**src/rtl/ext_pkg.sv**
```systemverilog
// Shared types and helpers for the immediate/shift-amount extension stage.
package ext_pkg;

  typedef enum logic [1:0] {
    EXT_ZERO = 2'b00,
    EXT_SIGN = 2'b01,
    EXT_HIGH = 2'b10,
    EXT_BOFS = 2'b11
  } ext_mode_t;

  localparam int EXT_MAX_W = 64;

  // Width-agnostic reference of the extension, usable in constant expressions.
  function automatic logic [EXT_MAX_W-1:0] ext_apply(
    input logic [EXT_MAX_W-1:0] data,
    input ext_mode_t            mode,
    input int                   in_w,
    input int                   out_w
  );
    logic [EXT_MAX_W-1:0] mask_in;
    logic [EXT_MAX_W-1:0] sx;
    logic [EXT_MAX_W-1:0] r;
    mask_in = (64'd1 << in_w) - 64'd1;
    sx      = data & mask_in;
    if (((data >> (in_w - 1)) & 64'd1) != 64'd0) sx = sx | ~mask_in;
    case (mode)
      EXT_ZERO: r = data & mask_in;
      EXT_SIGN: r = sx;
      EXT_HIGH: r = (data & mask_in) << (out_w - in_w);
      default:  r = sx << 2;
    endcase
    return r & ((64'd1 << out_w) - 64'd1);
  endfunction

endpackage

```
**src/rtl/ext_core.sv**
```systemverilog
// Combinational extender: maps an IN_W-bit field and a mode to an OUT_W-bit result.
module ext_core
  import ext_pkg::*;
#(
  parameter int IN_W  = 5,
  parameter int OUT_W = 32
) (
  input  logic [IN_W-1:0]  data,
  input  ext_mode_t        mode,
  output logic [OUT_W-1:0] result
);

  localparam int PAD = OUT_W - IN_W;

  logic [OUT_W-1:0] zx;
  logic [OUT_W-1:0] sx;
  logic [OUT_W-1:0] hx;

  assign zx = {{PAD{1'b0}}, data};
  assign sx = {{PAD{data[IN_W-1]}}, data};
  assign hx = {data, {PAD{1'b0}}};

  // NOTE: give every always_comb output a default first so no path can infer a latch.
  always_comb begin
    result = zx;
    case (mode)
      EXT_ZERO: result = zx;
      EXT_SIGN: result = sx;
      EXT_HIGH: result = hx;
      EXT_BOFS: result = sx << 2;
      default:  result = zx;
    endcase
  end

endmodule

```
**src/rtl/ext_stage.sv**
```systemverilog
// Registered extension stage with valid/ready handshake and synchronous flush.
// Define EXT_SKID_EN for a 2-entry skid buffer with a registered in_ready.
module ext_stage
  import ext_pkg::*;
#(
  parameter int IN_W  = 5,
  parameter int OUT_W = 32,
  parameter int TAG_W = 5
) (
  input  logic             clk,
  input  logic             rst,
  input  logic             flush,
  input  logic             in_valid,
  output logic             in_ready,
  input  logic [IN_W-1:0]  in_data,
  input  logic [1:0]       in_mode,
  input  logic [TAG_W-1:0] in_tag,
  output logic             out_valid,
  input  logic             out_ready,
  output logic [OUT_W-1:0] out_data,
  output logic [TAG_W-1:0] out_tag
);

  logic [OUT_W-1:0] ext_data;
  logic             in_fire;

  ext_core #(.IN_W(IN_W), .OUT_W(OUT_W)) u_core (
    .data   (in_data),
    .mode   (ext_mode_t'(in_mode)),
    .result (ext_data)
  );

  assign in_fire = in_valid && in_ready;

`ifdef EXT_SKID_EN
  logic             skid_valid;
  logic [OUT_W-1:0] skid_data;
  logic [TAG_W-1:0] skid_tag;

  // Ready comes straight from the skid flop; rst only masks it.
  assign in_ready = !rst && !skid_valid;

  // NOTE: sequential state uses non-blocking assignments so all flops update together.
  // NOTE: the skid payload is not reset; skid_valid alone qualifies it.
  always_ff @(posedge clk) begin
    if (rst) begin
      out_valid  <= 1'b0;
      out_data   <= '0;
      out_tag    <= '0;
      skid_valid <= 1'b0;
    end else if (flush) begin
      out_valid  <= 1'b0;
      skid_valid <= 1'b0;
    end else if (!out_valid || out_ready) begin
      if (skid_valid) begin
        out_data   <= skid_data;
        out_tag    <= skid_tag;
        out_valid  <= 1'b1;
        skid_valid <= 1'b0;
      end else begin
        out_valid <= in_fire;
        if (in_fire) begin
          out_data <= ext_data;
          out_tag  <= in_tag;
        end
      end
    end else if (in_fire) begin
      skid_data  <= ext_data;
      skid_tag   <= in_tag;
      skid_valid <= 1'b1;
    end
  end
`else
  assign in_ready = !rst && (!out_valid || out_ready);

  // NOTE: sequential state uses non-blocking assignments so all flops update together.
  always_ff @(posedge clk) begin
    if (rst) begin
      out_valid <= 1'b0;
      out_data  <= '0;
      out_tag   <= '0;
    end else if (flush) begin
      out_valid <= 1'b0;
    end else if (in_fire) begin
      out_data  <= ext_data;
      out_tag   <= in_tag;
      out_valid <= 1'b1;
    end else if (out_ready) begin
      out_valid <= 1'b0;
    end
  end
`endif

endmodule

```
**config.mk**
```make
export PLATFORM = asap7
export DESIGN_NAME = ext_stage
export DESIGN_NICKNAME = d
export VERILOG_FILES = /design/src/rtl/ext_pkg.sv /design/src/rtl/ext_core.sv /design/src/rtl/ext_stage.sv
export SDC_FILE = /design/constraint.sdc
export NUM_CORES = 1
export LEC_CHECK = 0
export BUFFER_PORTS_ARGS = -buffer_cell BUFx4_ASAP7_75t_R
export CELL_PAD_IN_SITES_DETAIL_PLACEMENT = 0
export CELL_PAD_IN_SITES_GLOBAL_PLACEMENT = 1
export CORE_MARGIN = 1
export CORE_UTILIZATION = 34
export CORNER = WC
export CTS_BUF_LIST = BUFx2_ASAP7_75t_R BUFx4_ASAP7_75t_R BUFx8_ASAP7_75t_R
export CTS_CLUSTER_SIZE = 24
export DETAILED_ROUTE_END_ITERATION = 8
export PLACE_DENSITY_LB_ADDON = 0.1
export SLEW_MARGIN = 20
export SYNTH_ARGS = -nofsm -noshare
export SYNTH_HDL_FRONTEND = slang
export SYNTH_HIERARCHICAL = 1
export SYNTH_MINIMUM_KEEP_SIZE = 0
export SYNTH_SLANG_ARGS = --single-unit
```
**constraint.sdc**
```tcl
# times in ps, capacitances in fF
create_clock -name clk -period 400 [get_ports clk]
set_input_delay 120 -clock clk [delete_from_list [all_inputs] [get_ports clk]]
set_output_delay 120 -clock clk [all_outputs]
set_load 5 [all_outputs]
```
### After elaboration in Yosys (flattened, before gate mapping)

Cells that the tools add are included.

* equal/unequal tests: 3
* mux-type cells: 3
* bitwise gates (word level): 1
* reduce and logical (&&, ||, !) cells: 9

Operators with widths (count)
* $pmux W32 S4: 1
* $eq A2 B2 Y1 const B: 2
* $eq A2 B1 Y1 const B: 1
* $logic_and A1 B1 Y1: 2
* $logic_not A1 Y1: 2
* $logic_not A2 Y1: 1
* $mux W1: 2
* $reduce_and A2 Y1: 1
* $reduce_bool A2 Y1: 1
* $reduce_or A2 Y1: 1
* $logic_or A1 B1 Y1: 1
* $not A1 Y1: 1

* flip-flop bits (word level): 38
* input port bits: 17
* output and inout port bits: 39
* logic and storage cells: 19

### Logic depth before layout (Yosys ltp)

Gate-level depths: netlist of the first run.

* depth in word-level cells: 5
* depth in mapped cells: 5
* depth with buffers taken out: 5

### Modules after synthesis

Netlist of the first run, hierarchy kept.

By module, submodules not included
* ext_stage: instances 1, cells an instance 214, area an instance 26.361 um^2, sequential area each 11.081 um^2
* ext_core: instances 1, cells an instance 37, area an instance 3.339 um^2, sequential area each 0.000 um^2

### Worst setup path after synthesis of the first run

Ideal clock, no wire load.

* kind: input to output
* from: input rst
* to: output in_ready
* data arrival time: 280.8 ps
* data required time: 280.0 ps
* path slack: -0.8 ps
* stages on the path: 3
* buffers on the path: 2
* cell sequence: BUFx3 -> BUFx2 -> NOR2x1

* word-level cells in the longest chain between the ends: 2

RTL lines
* from (decl): line ext_stage.sv:11 `input logic rst,`
* $logic_not A1 Y1: line ext_stage.sv:74 `assign in_ready = !rst && (!out_valid || out_ready);`
* $logic_and A1 B1 Y1: line ext_stage.sv:74
* to (decl): line ext_stage.sv:14 `output logic in_ready,`

No other way between the ends.

### Final worst setup path of the first run

* from: register out_valid
* to: output in_ready

* word-level cells in the longest chain between the ends: 3

RTL lines
* from (decl): line ext_stage.sv:18 `output logic out_valid,`
* from (signal assigned): line ext_stage.sv:79 `out_valid <= 1'b0;`
* from (signal assigned): line ext_stage.sv:83 `out_valid <= 1'b0;`
* from (signal assigned): line ext_stage.sv:87 `out_valid <= 1'b1;`
* $logic_not A1 Y1: line ext_stage.sv:74
* $logic_or A1 B1 Y1: line ext_stage.sv:74
* $logic_and A1 B1 Y1: line ext_stage.sv:74

No other way between the ends.

==> results of run 1 <==
[power by group through the flow]
stage          clock network, µW  registers (µW)  logic (µW)
3_3_place_gp                   0            99.5        38.5
5_1_grt                     45.0            95.8        40.4
6_report                    40.7            95.5        38.6
3_5_place_dp                   0            99.4        38.5
4_1_cts                     42.2            95.5        38.8
2_1_floorplan                  0            99.1        30.3
[per-layer routing]
layer / track usage [%] / share of wire [%]
M2: 13.6 / 45
M3: 9.47 / 41
M4: 2.51 / 8.0
M5: 2.53 / 5.4
M6: 0 / 0
M7: 0 / 0
[cell usage in the layout (no fill, tap or decap), types with 4 or more instances in the layout]
master	n
NOR2x1	38
DFFHQNx1	38
AO21x2	35
INVx1	38
AND2x2	4
AND4x1	37
AO21x1	7
BUFx2	8
BUFx4	53
[sequential cells by signal, indices dropped and copies added, names as in the netlist]
| name | count |
|---|---|
| out_tag | 5 |
| out_valid | 1 |
| out_data | 32 |
[final cells by class]
type	instances	share of cell area [%]
flip-flops and latches	38	31.8
well taps	68	5.68
clock buffers	7	1.46
inverters	40	5.18
multi-input cells	133	37.8
repair buffers	61	18.1
[cells by family (layout without fill, tap and decap cells)]
family                 after synthesis  after routing  synth area share, %
AND/OR/NAND/NOR                     86             86                 28.1
buffers and inverters               80            108                 18.5
AO/OA/AOI/OAI                       47             47                 16.1
flip-flops                          38             38                 37.3
[metrics by stage]
| step | cell area, µm² | std cells | utilization (%) |
|---|---|---|---|
| after floorplan | 29.8 | 251 | - |
| after global placement | 34.1 | 338 | 40.0 |
| after detailed placement | 34.1 | 338 | 40.0 |
| after CTS | 34.7 | 346 | 40.7 |
| after global routing | 34.9 | 347 | 40.9 |
| final | 34.9 | 347 | 40.9 |
[worst min path at each step]
| stage | slack, ps | depth (start not counted) | startpoint | endpoint |
|---|---|---|---|---|
| 6_report | 89 | 3 | flush | out_valid |
| 5_1_grt | 82 | 3 | flush | out_valid |
| 4_1_cts | 85 | 3 | flush | out_valid |
| 3_5_place_dp | 108 | 2 | out_data[23] | out_data[23] |
| 3_3_place_gp | 109 | 2 | out_data[26] | out_data[26] |
| 2_1_floorplan | 105 | 2 | out_data[22] | out_data[22] |
[cell usage after synthesis]
cell      instances
NOR2x2            2
AO21x1            7
AO22x2            2
BUFx3             5
AND4x1           37
DFFHQNx1         38
BUFx12f           3
OR4x1             1
BUFx2            30
OR2x4             1
AND2x4            2
BUFx6f            2
NOR2x1           39
INVx4             1
OA21x2            3
AO21x2           35
AND2x2            4
INVx1            39
[critical path: stages, from the launching register on]
cell and delay (ps):
DFFHQNx1 104, NOR2x2 31, NOR2x2 19, BUFx4f 34
[repair_timing]
item                                    in CTS  in global routing
resized for setup                            0                  4
setup buffers                                1                  1
endpoints found under the setup margin       1                  2
pin swaps                                    0                  1
==> impl_metrics.toml, run 1 <==
[sta]
clock.fmax_mhz = 2600
setup_total_negative_slack_ps = 0
hold_violation_count_in_the_final_report = 0
period_needed_ps = 384
clock_skew_ps = 4.63
setup_slack_ps = 15.6
final-max-slew-violation-count = 0
layout_worst_path_cycle_share_pct = 96.1
setup_repair_after_global_routing_missed_its_margin = "no"
worst-slew-pin-transition_ps = 220
holdWs_ps = 89.3
slew_headroom_pct = 31.4
setup_viol_count_final = 0

[worst_setup_path]
timing.rr.start = "out_valid"
crit_path_start_kind = "flip-flop"
setup.worst_path.class = "flip-flop to output port"
cp_max_fo = 3
r2r_cells = 4
worst_ep_arrival_time_ps = 264
rrSetupSlack_ps = 74
critical_path.startpoint = "out_valid"
capture_instance_of_the_worst_register_to_register_path = "out_data[15]"
endpoint_kind = "output port"
cp_data_required_time_ps = 280
worst_setup_path_endpoint = "in_ready"

[clock_network]
cts_buffers = 5
path_clk_slew_ps = 48
hold_buffers = 0
ctsRootBufferMaster = "BUFx2"
clkLatencyLatePin_ps = 75
tritoncts = "built"
cts-htree-levels = 2
cts_buffer_depth = 2
cts_num_sinks = 38

[floorplanning]
die_w_um = 11.3
die_area_um2 = 129
start_util_pct = 34.8
std_cell_rows = 34
ioPinCount = 56
fp.coreArea_um2 = 85.3
dieHeight_um = 11.3

[logic_synthesis]
postSynthAreaPerCell_um2 = 0.118
synth-seq-cells = 38
post-synth-top-area-fraction_pct = 37.3
netlist_area_um2 = 29.7
synthesis.nets = 268
syn_inst = 251
post_synth_num_cell_types = 18
ys_warn_count = 33
yosys-top-cells-area = "DFFHQNx1, AND4x1, AO21x2"
biggest_area_consumer_among_synthesized_cells = "DFFHQNx1"
seq_area_frac_synth_pct = 37.3

[grt]
gr-total-overflow = 0
grt_pass1_vias = 2002
total_grt_usage_pct = 5.67
grt_start_max_net_pins = 38
first_pass_grt_wire_length_um = 917

[placed_design]
placement.io_buffers = 55
gp_routability_congestion = 0.521
dpl.hpwl_um = 350
place_worst_setup_slack_ps = 26.0

[drt]
detail_route.iter0.violations = 18
wl_m4_um = 46
drt_pre_antenna_iters = 2
m2_length_um = 259
detailroute.via_count = 2027
drcViolationCount = 0
viasPerCell = 5.84
routed_wl_um = 575
route.detailed.wl_per_inst_um = 1.66
routed_length_on_m3_um = 237
antenna_violating_nets_left = 0

[cells_and_area]
antennaDiodeCount = 0
flow.area_growth_from_synthesis_pct = 17.5
layout-drive-gt1-share_pct = 43.0
seqCellArea_um2 = 11.1
multiInputGateArea_um2 = 13.2
num-nets-final = 296
fillers = 451

[power_and_ir_drop]
power.clock.fraction_pct = 23.3
post-layout-total-power_uw = 175
switching_share_pct = 28.6
power_report.internal_total_uw = 124
power.ir.vdd_worst_v = 0.00104
power.share.combinational_pct = 22.1
total_leakage_power_uw = 0.532
power.sequential.fraction_pct = 54.6
power_density_nw_per_um2 = 5010
power_switching_uw = 50.1

[outcome]
run_status = "finished, final reports clean"

[job]
cap_violations = 0

[hold_path]
worstHoldPathType = "input port to flip-flop"
No activity file was read; power rests on OpenSTA's default activity.
==> run 2: changes to the inputs <==
--- a/config.mk
+++ b/config.mk
@@ -15,6 +15,7 @@
 export CTS_CLUSTER_SIZE = 24
 export DETAILED_ROUTE_END_ITERATION = 8
 export PLACE_DENSITY_LB_ADDON = 0.1
+export RECOVER_POWER = 25
 export SLEW_MARGIN = 20
 export SYNTH_ARGS = -nofsm -noshare
 export SYNTH_HDL_FRONTEND = slang
==> impl_metrics.toml, run 2 (synthesis gave the netlist of run 1 again) <==
[outcome]
run_status = "finished, final reports clean"

[placed_design]
dpl.hpwl_um = 350
placement.io_buffers = 55
gp_routability_congestion = 0.521

[floorplanning]
start_util_pct = 34.8
std_cell_rows = 34
fp.coreArea_um2 = 85.3
die_area_um2 = 129
dieHeight_um = 11.3
ioPinCount = 56
die_w_um = 11.3

[worst_setup_path]
setup.worst_path.class = "flip-flop to output port"
cp_data_required_time_ps = 280
crit_path_start_kind = "flip-flop"
cpPeakStageDelay_ps = 104
critical_path.startpoint = "out_valid"
critPathMostFrequentCell = "NOR2x2"
worstPathCellList = "NOR2x2, NOR2x2, BUFx4f"
critical-path-top-delay-family = "flip-flops"
cp.buffers_inverters = 1
timing.rr.start = "out_valid"
critPathSlowestCell = "DFFHQNx1"
endpoint_kind = "output port"
cp_max_fo = 3
worst_ep_arrival_time_ps = 264

[cells_and_area]
layout-drive-gt1-share_pct = 43.0
layout.cells.most_common_list = "BUFx4, INVx1, NOR2x1, DFFHQNx1, AND4x1"
top_regs = "out_data x32, out_tag x5, out_valid x1"
num-nets-final = 296
seqCellArea_um2 = 11.1
final_common_cell = "BUFx4"
finalCoreUtilization_pct = 40.9
antennaDiodeCount = 0
registers.top_by_ff_count = "out_data"
multiInputGateArea_um2 = 13.2
flow.area_growth_from_synthesis_pct = 17.4
fillers = 452
max_ffs_per_register = 32

[clock_network]
cts_num_sinks = 38
hold_buffers = 0
cts_buffers = 5
clkLatencyLatePin_ps = 75
tritoncts = "built"
cts_buffer_depth = 2
cts-htree-levels = 2
path_clk_slew_ps = 48
ctsRootBufferMaster = "BUFx2"

[drt]
route.detailed.wl_per_inst_um = 1.66
routed_wl_um = 575
detailroute.via_count = 2026
viasPerCell = 5.84
drt_pre_antenna_iters = 2
detail_route.iter0.violations = 18
antenna_violating_nets_left = 0
drcViolationCount = 0

[sta]
hold_violation_count_in_the_final_report = 0
worst-slew-pin-transition_ps = 220
setup_total_negative_slack_ps = 0
clock_skew_ps = 4.66
layout_worst_path_cycle_share_pct = 96.1
setup_viol_count_final = 0
setup_repair_after_global_routing_missed_its_margin = "no"
period_needed_ps = 384
final-max-slew-violation-count = 0
clock.fmax_mhz = 2600
slew_headroom_pct = 31.4

[power_and_ir_drop]
total_leakage_power_uw = 0.531
power.ir.vdd_worst_v = 0.00104
post-layout-total-power_uw = 175
power_density_nw_per_um2 = 5020

[grt]
first_pass_grt_wire_length_um = 917
total_grt_usage_pct = 5.67
grt_start_max_net_pins = 38
grt_pass1_vias = 2002
gr-total-overflow = 0

[hold_path]
min-delay-start = "flush"
worstHoldPathType = "input port to flip-flop"

[job]
cap_violations = 0
## run 2: where the power goes
part	switching (µW)	internal (µW)	total [µW]
sequential	2.45	93.0	95.5
combinational	20.7	17.5	38.6
clock	27.0	13.8	40.8
## run 2: repair_timing
item                       in CTS  in global routing
setup endpoints to repair       1                  2
pin swaps                       0                  1
setup buffers                   1                  1
gates resized for setup         0                  4
## run 2: cell type report
type / instances / share of cell area (%)
inverters: 40 / 5.19
well taps: 68 / 5.69
flip-flops and latches: 38 / 31.8
clock buffers: 7 / 1.46
multi-input cells: 133 / 37.7
repair buffers: 61 / 18.2
## run 2: metrics by stage
stage               setup WS, ps  instances  hold slack, ps  instance area [µm²]
floorplan                   9.07        251             105                 29.8
CTS                         1.35        346            84.9                 34.7
global route                1.64        347            81.6                 34.9
detailed placement          26.0        338             108                 34.1
finish                      15.7        347            89.3                 34.9
global placement            28.3        338             109                 34.1
## run 2: routing by layer
| metal | up-vias | global-route usage [%] | wire (µm) |
|---|---|---|---|
| M1 | 852 | - | - |
| M2 | 1056 | 13.6 | 259 |
| M3 | 85 | 9.47 | 237 |
| M4 | 33 | 2.51 | 46 |
| M5 | 0 | 2.53 | 31 |
| M6 | 0 | 0 | 0 |
| M7 | - | 0 | 0 |
## run 2: worst paths after layout
check	end	slack, ps	depth (start not counted)
setup reg to reg	out_data[15]	32	4
setup / recovery	in_ready	16	3
hold reg to reg	out_data[26]	109	2
hold / removal	out_valid	89	3
## run 2: tightest hold or removal path, delay by kind of cell
kind	cells	cell delay (ps)
buffers and inverters	1	28
AOI/OAI and AO/OA	1	26
and+or+nand+nor	1	19
==> run 3: changes to the inputs <==
--- a/config.mk
+++ b/config.mk
@@ -5,7 +5,6 @@
 export SDC_FILE = /design/constraint.sdc
 export NUM_CORES = 1
 export LEC_CHECK = 0
-export BUFFER_PORTS_ARGS = -buffer_cell BUFx4_ASAP7_75t_R
 export CELL_PAD_IN_SITES_DETAIL_PLACEMENT = 0
 export CELL_PAD_IN_SITES_GLOBAL_PLACEMENT = 1
 export CORE_MARGIN = 1
@@ -14,6 +13,7 @@
 export CTS_BUF_LIST = BUFx2_ASAP7_75t_R BUFx4_ASAP7_75t_R BUFx8_ASAP7_75t_R
 export CTS_CLUSTER_SIZE = 24
 export DETAILED_ROUTE_END_ITERATION = 8
+export DONT_BUFFER_PORTS = 1
 export PLACE_DENSITY_LB_ADDON = 0.1
 export RECOVER_POWER = 25
 export SLEW_MARGIN = 20
==> impl_metrics.toml, run 3 (synthesis gave the netlist of run 1 again) <==
[clock_network]
cts-htree-levels = 2
tritoncts = "built"
ctsRootBufferMaster = "BUFx2"
cts_num_sinks = 38
hold_buffers = 0
cts-resized-gates = 0
cts_buffer_depth = 2
clkLatencyLatePin_ps = 79
path_clk_slew_ps = 55
cts_setup_buffers = 0
cts_buffers = 5

[worst_setup_path]
setup.worst_path.class = "flip-flop to output port"
worstPathCellList = "NOR2x2, NOR2x2"
instance_count_on_the_critical_path = 2
critical-path-top-delay-family = "flip-flops"
worst_ep_arrival_time_ps = 258
crit_path_start_kind = "flip-flop"
cp_max_fo = 3
cpPeakStageDelay_ps = 108
rrSetupSlack_ps = 26
cp_data_required_time_ps = 280
critPathSlowestCell = "DFFHQNx1"
endpoint_kind = "output port"
r2r_cells = 4
cp.buffers_inverters = 0
critPathMostFrequentCell = "NOR2x2"

[grt]
first_pass_grt_wire_length_um = 880
gr-total-overflow = 0
grt_pass1_vias = 1822
total_grt_usage_pct = 5.51
grt_start_max_net_pins = 41

[placed_design]
place_worst_setup_slack_ps = 61.2
gp_routability_congestion = 0.514
placement.cell_area_um2 = 28.2
placement.io_buffers = 0
dpl.hpwl_um = 345

[power_and_ir_drop]
power.share.combinational_pct = 14.1
total_leakage_power_uw = 0.355
power_density_nw_per_um2 = 5750
power_report.internal_total_uw = 121
power_switching_uw = 45.2
power.clock.fraction_pct = 28.3
switching_share_pct = 27.2
power.ir.vdd_worst_v = 0.00109
power.sequential.fraction_pct = 57.5

[sta]
clock_skew_ps = 8.98
hold_violation_count_in_the_final_report = 0
setup_slack_ps = 22.4
slew_headroom_pct = 37.5
worst-slew-pin-transition_ps = 200
setup_repair_after_global_routing_missed_its_margin = "no"
setup_total_negative_slack_ps = 0
layout_worst_path_cycle_share_pct = 94.4
clock.fmax_mhz = 2650
setup_viol_count_final = 0
period_needed_ps = 378
holdWs_ps = 44.8
final-max-slew-violation-count = 0

[cells_and_area]
postLayoutCellArea_um2 = 28.9
layout.cells.most_common_list = "INVx1, NOR2x1, DFFHQNx1, AND4x1, AO21x2"
multiInputGateArea_um2 = 13.2
registers.top_by_ff_count = "out_data"
final_common_cell = "INVx1"
seqCellArea_um2 = 11.1
max_ffs_per_register = 32
top_regs = "out_data x32, out_tag x5, out_valid x1"
antennaDiodeCount = 0
flow.area_growth_from_synthesis_pct = -2.70
num-nets-final = 237
fillers = 434
finalCoreUtilization_pct = 33.9
layout-drive-gt1-share_pct = 27.6

[outcome]
run_status = "finished, final reports clean"

[floorplanning]
fp.coreArea_um2 = 85.3
std_cell_rows = 34
ioPinCount = 56
die_area_um2 = 129
dieHeight_um = 11.3
die_w_um = 11.3
start_util_pct = 34.8

[drt]
wl_m4_um = 48
detailroute.via_count = 1826
route.detailed.wl_per_inst_um = 1.93
drt_pre_antenna_iters = 3
antenna_violating_nets_left = 0
drcViolationCount = 0
routed_length_on_m3_um = 228
detail_route.iter0.violations = 49
viasPerCell = 6.32
m2_length_um = 248
routed_wl_um = 558

[hold_path]
worstHoldPathType = "input port to flip-flop"
holdPathStages = 1

[job]
cap_violations = 0
==> run 3: power by group through the flow <==
stage                     logic [µW]  registers [µW]  clock network, µW
after global routing            24.7            95.9               51.0
after detailed placement        23.8            99.4                  0
after global placement          23.7            99.4                  0
after floorplan                 30.3            99.1                  0
final                           23.5            95.6               47.1
after CTS                       23.9            95.6               48.8
==> run 3: path summary, 6_finish.rpt <==
check / startpoint / end
worst min register to register: out_data[24] / out_data[24]
worst min-delay path: in_valid / out_valid
worst max-delay path: out_valid / in_ready
worst max register to register: out_valid / out_data[19]
==> run 3: cell type report <==
cell class | instances | share of cell area (%)
Multi-Input combinational cell | 133 | 45.6
Sequential cell | 38 | 38.3
Tap cell | 68 | 6.86
Inverter | 40 | 6.21
Clock buffer | 7 | 2.12
Timing Repair Buffer | 2 | 0.656
Clock inverter | 1 | 0.202
==> run 3: layer usage <==
metal / part of all wire [%] / GRT usage (%)
M2: 44 / 12.7
M3: 41 / 9.42
M4: 8.6 / 2.70
M5: 5.9 / 2.47
M6: 0 / 0
M7: 0 / 0
==> run 3: per-stage QoR <==
| stage | cells | power, µW |
|---|---|---|
| 6_report | 289 | 166 |
| 5_1_grt | 289 | 172 |
| 4_1_cts | 289 | 168 |
| 3_5_place_dp | 281 | 123 |
| 3_3_place_gp | 281 | 123 |
| 2_1_floorplan | 251 | 129 |
